===== config.mk =====
export PLATFORM = asap7
export DESIGN_NAME = hv_efuse_load_ctrl
export DESIGN_NICKNAME = d
export VERILOG_FILES = /design/src/rtl/hv_efuse_load_ctrl.sv
export SDC_FILE = /design/constraint.sdc
export NUM_CORES = 1
export LEC_CHECK = 0
export ABC_AREA = 1
export BUFFER_PORTS_ARGS = -buffer_cell BUFx2_ASAP7_75t_R
export CAP_MARGIN = 20
export CORE_MARGIN = 0.5
export CORE_UTILIZATION = 25
export CORNER = TC
export CTS_CLUSTER_DIAMETER = 10
export DETAILED_ROUTE_END_ITERATION = 8
export PLACE_DENSITY = 0.54
export SKIP_LAST_GASP = 1
export SYNTH_ARGS = -nofsm -noshare
export SYNTH_HDL_FRONTEND = slang
export SYNTH_SLANG_ARGS = --single-unit

===== constraint.sdc =====
# times in ps, capacitances in fF
create_clock -name i_clk -period 383 [get_ports i_clk]
set_input_delay 19.15 -clock i_clk [delete_from_list [all_inputs] [get_ports i_clk]]
set_output_delay 19.15 -clock i_clk [all_outputs]
set_load 0.5 [all_outputs]

===== src/rtl/hv_efuse_load_ctrl.sv =====
// -----------------------------------------------------------------------------
// hv_efuse_load_ctrl
//
// Purpose:
//   On a level load request from the HV control FSM, reads the efuse macro
//   word by word (strobe, wait, sample), copies each word into the register
//   bank, then checks the loaded image. It signals completion with a one-cycle
//   done pulse and a sticky image-valid flag.
//
// Optional feature (compile-time macro):
//   HV_EFUSE_CRC_CHK_EN - when defined, the image is valid only if the XOR of
//   words 0..N-2 equals the last (checksum) word and those words are not all
//   zero. When undefined, the image is valid when any word is nonzero
//   (blank-fuse detection only). The checksum word is always read and written.
//
// Ports:
//   i_clk               clock
//   i_rst_n             asynchronous active-low reset
//   i_efuse_load_req    level load request
//   i_efuse_ctrl_reg_en load permission; dropping it mid-load aborts the load
//   o_efuse_addr        efuse macro word address (driven in STB/WAIT)
//   o_efuse_rd_stb      efuse macro read strobe
//   i_efuse_rdata       efuse macro read data
//   o_reg_wr_en         register bank write pulse
//   o_reg_wr_addr       register bank word index
//   o_reg_wr_data       register bank write data
//   o_efuse_busy        high whenever the FSM is not idle
//   o_efuse_load_done   one-cycle completion pulse
//   o_efuse_vld         sticky image-valid flag
// -----------------------------------------------------------------------------
module hv_efuse_load_ctrl #(
  parameter int EFUSE_WORD_NUM = 8,
  parameter int EFUSE_DW       = 8,
  parameter int EFUSE_AW       = 4,
  parameter int RD_PLS_CYC     = 4,
  parameter int RD_WAIT_CYC    = 2
) (
  input  logic                i_clk,
  input  logic                i_rst_n,
  input  logic                i_efuse_load_req,
  input  logic                i_efuse_ctrl_reg_en,
  output logic [EFUSE_AW-1:0] o_efuse_addr,
  output logic                o_efuse_rd_stb,
  input  logic [EFUSE_DW-1:0] i_efuse_rdata,
  output logic                o_reg_wr_en,
  output logic [EFUSE_AW-1:0] o_reg_wr_addr,
  output logic [EFUSE_DW-1:0] o_reg_wr_data,
  output logic                o_efuse_busy,
  output logic                o_efuse_load_done,
  output logic                o_efuse_vld
);

  // Phase counter only has to reach the longer of the two phases.
  localparam int CNT_MAX = (RD_PLS_CYC > RD_WAIT_CYC) ? RD_PLS_CYC : RD_WAIT_CYC;
  localparam int CW      = (CNT_MAX > 1) ? $clog2(CNT_MAX) : 1;

  localparam logic [CW-1:0]       PLS_LAST  = CW'(RD_PLS_CYC - 1);
  localparam logic [CW-1:0]       WAIT_LAST = CW'(RD_WAIT_CYC - 1);
  localparam logic [EFUSE_AW-1:0] IDX_LAST  = EFUSE_AW'(EFUSE_WORD_NUM - 1);

  typedef enum logic [2:0] {
    S_IDLE = 3'd0,
    S_STB  = 3'd1,
    S_WAIT = 3'd2,
    S_WR   = 3'd3,
    S_CHK  = 3'd4,
    S_DONE = 3'd5
  } state_e;

  state_e              state_q, state_d;
  logic [CW-1:0]       cnt_q, cnt_d;
  logic [EFUSE_AW-1:0] idx_q, idx_d;
  logic [EFUSE_DW-1:0] data_q, data_d;
  logic [EFUSE_DW-1:0] acc_q, acc_d;
  logic                nz_q, nz_d;
  logic                vld_q, vld_d;
  logic                arm_q, arm_d;
  logic                start_s;
  logic                last_word_s;

  assign start_s     = (state_q == S_IDLE) & i_efuse_load_req & i_efuse_ctrl_reg_en & arm_q;
  assign last_word_s = (idx_q == IDX_LAST);

  // State register.
  always_ff @(posedge i_clk or negedge i_rst_n) begin
    if (!i_rst_n) begin
      state_q <= S_IDLE;
    end else begin
      state_q <= state_d;
    end
  end

  // Next-state logic; a dropped enable in STB/WAIT/WR wins over any other move.
  always_comb begin
    state_d = state_q;
    case (state_q)
      S_IDLE: begin
        if (start_s) begin
          state_d = S_STB;
        end else begin
          state_d = S_IDLE;
        end
      end
      S_STB: begin
        if (!i_efuse_ctrl_reg_en) begin
          state_d = S_IDLE;
        end else if (cnt_q == PLS_LAST) begin
          state_d = S_WAIT;
        end else begin
          state_d = S_STB;
        end
      end
      S_WAIT: begin
        if (!i_efuse_ctrl_reg_en) begin
          state_d = S_IDLE;
        end else if (cnt_q == WAIT_LAST) begin
          state_d = S_WR;
        end else begin
          state_d = S_WAIT;
        end
      end
      S_WR: begin
        if (!i_efuse_ctrl_reg_en) begin
          state_d = S_IDLE;
        end else if (last_word_s) begin
          state_d = S_CHK;
        end else begin
          state_d = S_STB;
        end
      end
      S_CHK:   state_d = S_DONE;
      S_DONE:  state_d = S_IDLE;
      default: state_d = S_IDLE;
    endcase
  end

  // Datapath next-state: phase counter, word index, sampled data, checks, arm.
  always_comb begin
    cnt_d  = '0;
    idx_d  = idx_q;
    data_d = data_q;
    acc_d  = acc_q;
    nz_d   = nz_q;
    vld_d  = vld_q;
    arm_d  = arm_q;

    // The counter runs only while staying inside STB or WAIT; any state change
    // (including abort) restarts it for the next phase.
    if (((state_q == S_STB) || (state_q == S_WAIT)) && (state_d == state_q)) begin
      cnt_d = cnt_q + CW'(1);
    end else begin
      cnt_d = '0;
    end

    case (state_q)
      S_IDLE: begin
        // Re-arming needs the request seen low, so a held request cannot retrigger.
        if (!i_efuse_load_req) begin
          arm_d = 1'b1;
        end else if (start_s) begin
          arm_d = 1'b0;
          idx_d = '0;
          acc_d = '0;
          nz_d  = 1'b0;
          vld_d = 1'b0;
        end else begin
          arm_d = arm_q;
        end
      end
      S_WAIT: begin
        if (i_efuse_ctrl_reg_en && (cnt_q == WAIT_LAST)) begin
          data_d = i_efuse_rdata;
        end else begin
          data_d = data_q;
        end
      end
      S_WR: begin
        if (i_efuse_ctrl_reg_en) begin
          if (!last_word_s) begin
            acc_d = acc_q ^ data_q;
            idx_d = idx_q + EFUSE_AW'(1);
          end else begin
            acc_d = acc_q;
            idx_d = idx_q;
          end
`ifdef HV_EFUSE_CRC_CHK_EN
          // The checksum word itself does not count towards "not blank".
          if (!last_word_s) begin
            nz_d = nz_q | (|data_q);
          end else begin
            nz_d = nz_q;
          end
`else
          nz_d = nz_q | (|data_q);
`endif
        end else begin
          idx_d = idx_q;
        end
      end
      S_CHK: begin
`ifdef HV_EFUSE_CRC_CHK_EN
        // data_q still holds the checksum word captured for the last WR.
        vld_d = (acc_q == data_q) & nz_q;
`else
        vld_d = nz_q;
`endif
      end
      default: begin
        vld_d = vld_q;
      end
    endcase
  end

  // Datapath registers.
  always_ff @(posedge i_clk or negedge i_rst_n) begin
    if (!i_rst_n) begin
      cnt_q  <= '0;
      idx_q  <= '0;
      data_q <= '0;
      acc_q  <= '0;
      nz_q   <= 1'b0;
      vld_q  <= 1'b0;
      arm_q  <= 1'b1;
    end else begin
      cnt_q  <= cnt_d;
      idx_q  <= idx_d;
      data_q <= data_d;
      acc_q  <= acc_d;
      nz_q   <= nz_d;
      vld_q  <= vld_d;
      arm_q  <= arm_d;
    end
  end

  // Outputs decoded from registered state. The write is suppressed in the
  // abort cycle so an aborted WR never reaches the register bank.
  assign o_efuse_busy      = (state_q != S_IDLE);
  assign o_efuse_rd_stb    = (state_q == S_STB);
  assign o_efuse_addr      = ((state_q == S_STB) || (state_q == S_WAIT)) ? idx_q : '0;
  assign o_reg_wr_en       = (state_q == S_WR) & i_efuse_ctrl_reg_en;
  assign o_reg_wr_addr     = (state_q == S_WR) ? idx_q : '0;
  assign o_reg_wr_data     = (state_q == S_WR) ? data_q : '0;
  assign o_efuse_load_done = (state_q == S_DONE);
  assign o_efuse_vld       = vld_q;

endmodule


# == Yosys cells after proc, flatten, opt, wreduce, memory -nomap -nowiden ==
# Index checks and enable logic that the tools add are counted.
# totals
reg_bits,20
latchBits,0
ramBits,0
mem_bits_ro,0
inputBits,12
wordCells,64
n_memories,0
# op_classes
addsub,2
multipliers,0
n_div,0
n_lt_le_gt_ge,0
eq_ne,14
shifts,0
mux,23
n_bitwise,5
reduce_logical,13
# ops
op,count
4-bit 2-to-1 mux,6
3-bit case mux with 5 select lines,1
2-bit 2-to-1 mux,4
8-bit 2-to-1 mux,1
2-bit inequality test (second input constant),4
4-bit case mux with 2 select lines,1
8-bit OR reduction,1
3-bit by 2-bit == test with 1-bit output (second input constant),2
3-bit == test (second input constant),2
1-bit 2-to-1 mux,6
3-bit 2-to-1 mux,2
5-bit AND reduction,1
4-bit by 1-bit adder with 4-bit output (second input constant),1
1-bit bitwise AND,4
4-bit by 3-bit == test with 1-bit output (second input constant),1
1-bit case mux with 2 select lines,2
2-bit AND reduction,2
4-bit AND reduction,1
2-bit nonzero test,2
3-bit by 1-bit == test with 1-bit output (second input constant),1
3-bit == test,1
3-bit zero test,1
3-bit AND reduction,1
3-bit nonzero test,1
other kinds (7),8

# == Depth between registers and ports, before layout ==
# logic_depth
word_depth,9
depth_mapped,8

# == Worst setup path before layout ==
# Ideal clock, no wire load.
# synth_path
path_type,reg-to-reg
startpoint,register idx_q[1]
endpoint,register idx_q[2]
setup_ps,19.0
t_arrival_ps,222.6
required_ps,364.0
path_slack_ps,141.4
path_stages_with_launch,8
n_path_buf,0
cell_sequence,DFFASRHQNx1 > NOR2x2 > NAND2x2 > NOR2x1 > OAI21x1 > NAND2x1 > OA21x2 > NOR2x2
# synth_between
elab_chain_cells,4
word_cells_on_any_way,7
classes_between,add/sub: 1; eq/ne: 2; mux: 3; reduce/logical: 1
# synth_rtl
element,line_no,text
from (decl),72,"logic [EFUSE_AW-1:0] idx_q, idx_d;"
from (signal assigned),226,idx_q <= idx_d;
4-bit by 1-bit adder with 4-bit output,181,idx_d = idx_q + EFUSE_AW'(1);
4-bit 2-to-1 mux,179,if (!last_word_s) begin
4-bit 2-to-1 mux,178,if (i_efuse_ctrl_reg_en) begin
4-bit case mux with 2 select lines,155,case (state_q)
# Several ways; a longest one is shown, not always the timed one. The select of a mux whose other input is x is not followed.
# A chain may end at the register's enable or synchronous reset.

# == Worst setup path in the final report ==
# layout_path
startpoint,register state_q[0]
endpoint,output o_reg_wr_data[2]
# layout_between
elab_chain_cells,2
# layout_rtl
element,line_no,text
from (decl),70,"state_e state_q, state_d;"
from (signal assigned),89,state_q <= state_d;
3-bit by 2-bit == test with 1-bit output,242,assign o_reg_wr_data = (state_q == S_WR) ? data_q : '0;
8-bit 2-to-1 mux,242,
to (decl),47,"output logic [EFUSE_DW-1:0] o_reg_wr_data,"
# No other way between the ends.

==> run metrics <==
Die X=about 9.5 um; sequential fraction of the synthesis area=41.5%; WS Path Type=reg2out; Final HPWL DP=250 um; ANT nets after route=0; CP required=approximately 360 ps; I/O pin cnt=33; drt first pass iters=2; Vias=approximately 1300; GRT Util Overall=slightly below 5%; Clock Skew=approximately 4.0 ps; Int Pwr=approximately 0.072 mW; Switching Share=38.2%; Slew Limit Fails=0; multi-input logic area=between 9 and 10 sq um; Port Buf Inserts=32; Synth Area per Inst=between 0.1 and 0.15 sq um; clock period minus worst slack=345 ps; clock power share=between 20% and 30%; Area after DPL=between 20 and 25 sq um; commonest non-fill, non-tap cell in the layout=BUFx2; CTS resizes=0; Psw=about 0.045 mW; Max Clk Rate=~2900 MHz; Clock Path Buffers=2; Row Count=31; largest net degree at the start of global routing=20; Setup crit end kind=primary output; Vias/cell=roughly 5; RSZ-0062 raised after global routing=false; Layout fillers=around 390; Core Util, Final=roughly a third; slew margin rel.=between 50% and 60%; share of cells above drive strength 1=roughly 43%; peak supply drop=~1300 uV; non-filler cells, final=260; initial core utilization=between 20% and 30%; Top FF cell, synth=DFFASRHQNx1; CTS HTree Levels=1; fraction of registers with async set or reset after synthesis=100%; Die Y=about 9.5 um; max_cap viols=0; YS warnings=1; CTS tree=built; Core Footprint=71.0 sq um; worst endpoint data arrival time=around 330 ps; Distinct cells, synth=29; startpoint types=flip-flop; first-pass GRT wire length=about 550 um; Mapped Area=about 18 sq um; TNS Setup=0 ps; WL final=329 um; # setup viols final=0; combinational power share=27.5%; Worst-Margin Slew=144 ps; sinks on the clock net=20; Post-CTS Setup Repair Bufs=0; cells after synthesis=~120; Hold WS=~9.4 ps; Design Area, Final=around 25 sq um; most frequent cells in the layout=BUFx2 (58), NOR2x1 (30), DFFASRHQNx1 (20), TIEHIx1 (20), INVx1 (13); DRT iter0 DRCs=6; Tcrit/Tclk final=~90%; worst skew pair latency=approximately 48 ps; Post-layout nets=211; share of power burned in registers=between 40 and 50%; Seq. cell area=7.58 sq um; Pleak=18.7 nW; status=completed; Antenna Cells=0; Inst Count DP=roughly 230; RD Place Congestion=~0.52; crit-path max FO=13; clk root buf=BUFx2; PD cells=about 4800 nW/um^2; area growth from synthesis to final layout=34.6%; Routed wire per std cell=1.27 um; clk slew on worst S/H paths=38 ps; synthesized flop and latch total=20; Hold WC Path Type=in2reg; DIE AREA=between 90 and 100 sq um; Final Hold Fails=0; number of global-route vias before repair=~1200; gr ovfl total=0; number of hold buffers added after CTS=21; DRC Markers=0; Num CTS Buffers=3
[kinds of logic after synthesis]
family                 synth area share (%)
AO/OA/AOI/OAI                          14.9
XOR/XNOR                              0.878
flip-flops                             41.5
buffers and inverters                  7.90
other                                 0.239
AND/OR/NAND/NOR                        34.6
[per-layer routing]
metal  GRT usage [%]  wire (um)
M6                 0          0
M5              1.05          7
M4              1.75         18
M7                 0          0
M3              9.73        162
M2              11.1        140
[critical path, cell delays in order (launching register included)]
cell and delay [ps]:
DFFASRHQNx1 102, INVx1 40, NAND2x1 80, NOR2x1 26
BUFx2 25
[synth_stat cells, drive strengths merged (2+ instances only)]
master	n	area share [%]
NOR3	4	4.2
INV	16	4.5
OAI21	4	2.6
AOI21	3	1.9
DFFASRHQN	20	42
NAND2	10	6.7
AND4	2	1.1
AO21	10	4.9
AND3	3	2.1
BUF	4	3.4
OA21	6	3.4
NOR2	35	18
[through the flow]
step	worst slack [ps]	power [mW]
after detailed placement	93.2	0.0850
final	38.2	0.117
after floorplan	141	0.0811
after global placement	96.1	0.0848
after global routing	17.5	0.122
after CTS	33.6	0.118
[registers in the layout (all words and copies together) (netlist names)]
signal,flops
arm_q,1
data_q,8
cnt_q,2
o_efuse_vld,1
idx_q,4
state_q,3
nz_q,1
[final timing paths]
| path | start | end | slack (ps) | cells after the start |
|---|---|---|---|---|
| max | state_q[0] | o_reg_wr_data[2] | 38 | 4 |
| min | i_efuse_load_req | arm_q | 9 | 4 |
| max reg2reg | state_q[0] | idx_q[3] | 90 | 4 |
| min reg2reg | nz_q | nz_q | 57 | 1 |
| max in group asynchronous | i_rst_n | data_q[0] | 317 | 5 |
| min in group asynchronous | i_rst_n | arm_q | 14 | 5 |
[power groups by stage]
stage	registers, mW	logic [mW]	clock network [mW]
3_3_place_gp	0.0564	0.0284	0
5_1_grt	0.0550	0.0342	0.0327
2_1_floorplan	0.0546	0.0265	0
3_5_place_dp	0.0564	0.0285	0
6_report	0.0546	0.0322	0.0304
4_1_cts	0.0547	0.0322	0.0309
[layout make-up]
| class | instances | share of cell area, % |
|---|---|---|
| Clock inverter | 1 | 0.297 |
| Clock buffer | 3 | 0.890 |
| Tie cell | 20 | 3.56 |
| Tap cell | 62 | 7.35 |
| Inverter | 16 | 3.32 |
| Sequential cell | 20 | 30.8 |
| Multi-Input combinational cell | 83 | 37.4 |
| Timing Repair Buffer | 55 | 16.3 |
No activity file was read; power rests on OpenSTA's default activity.
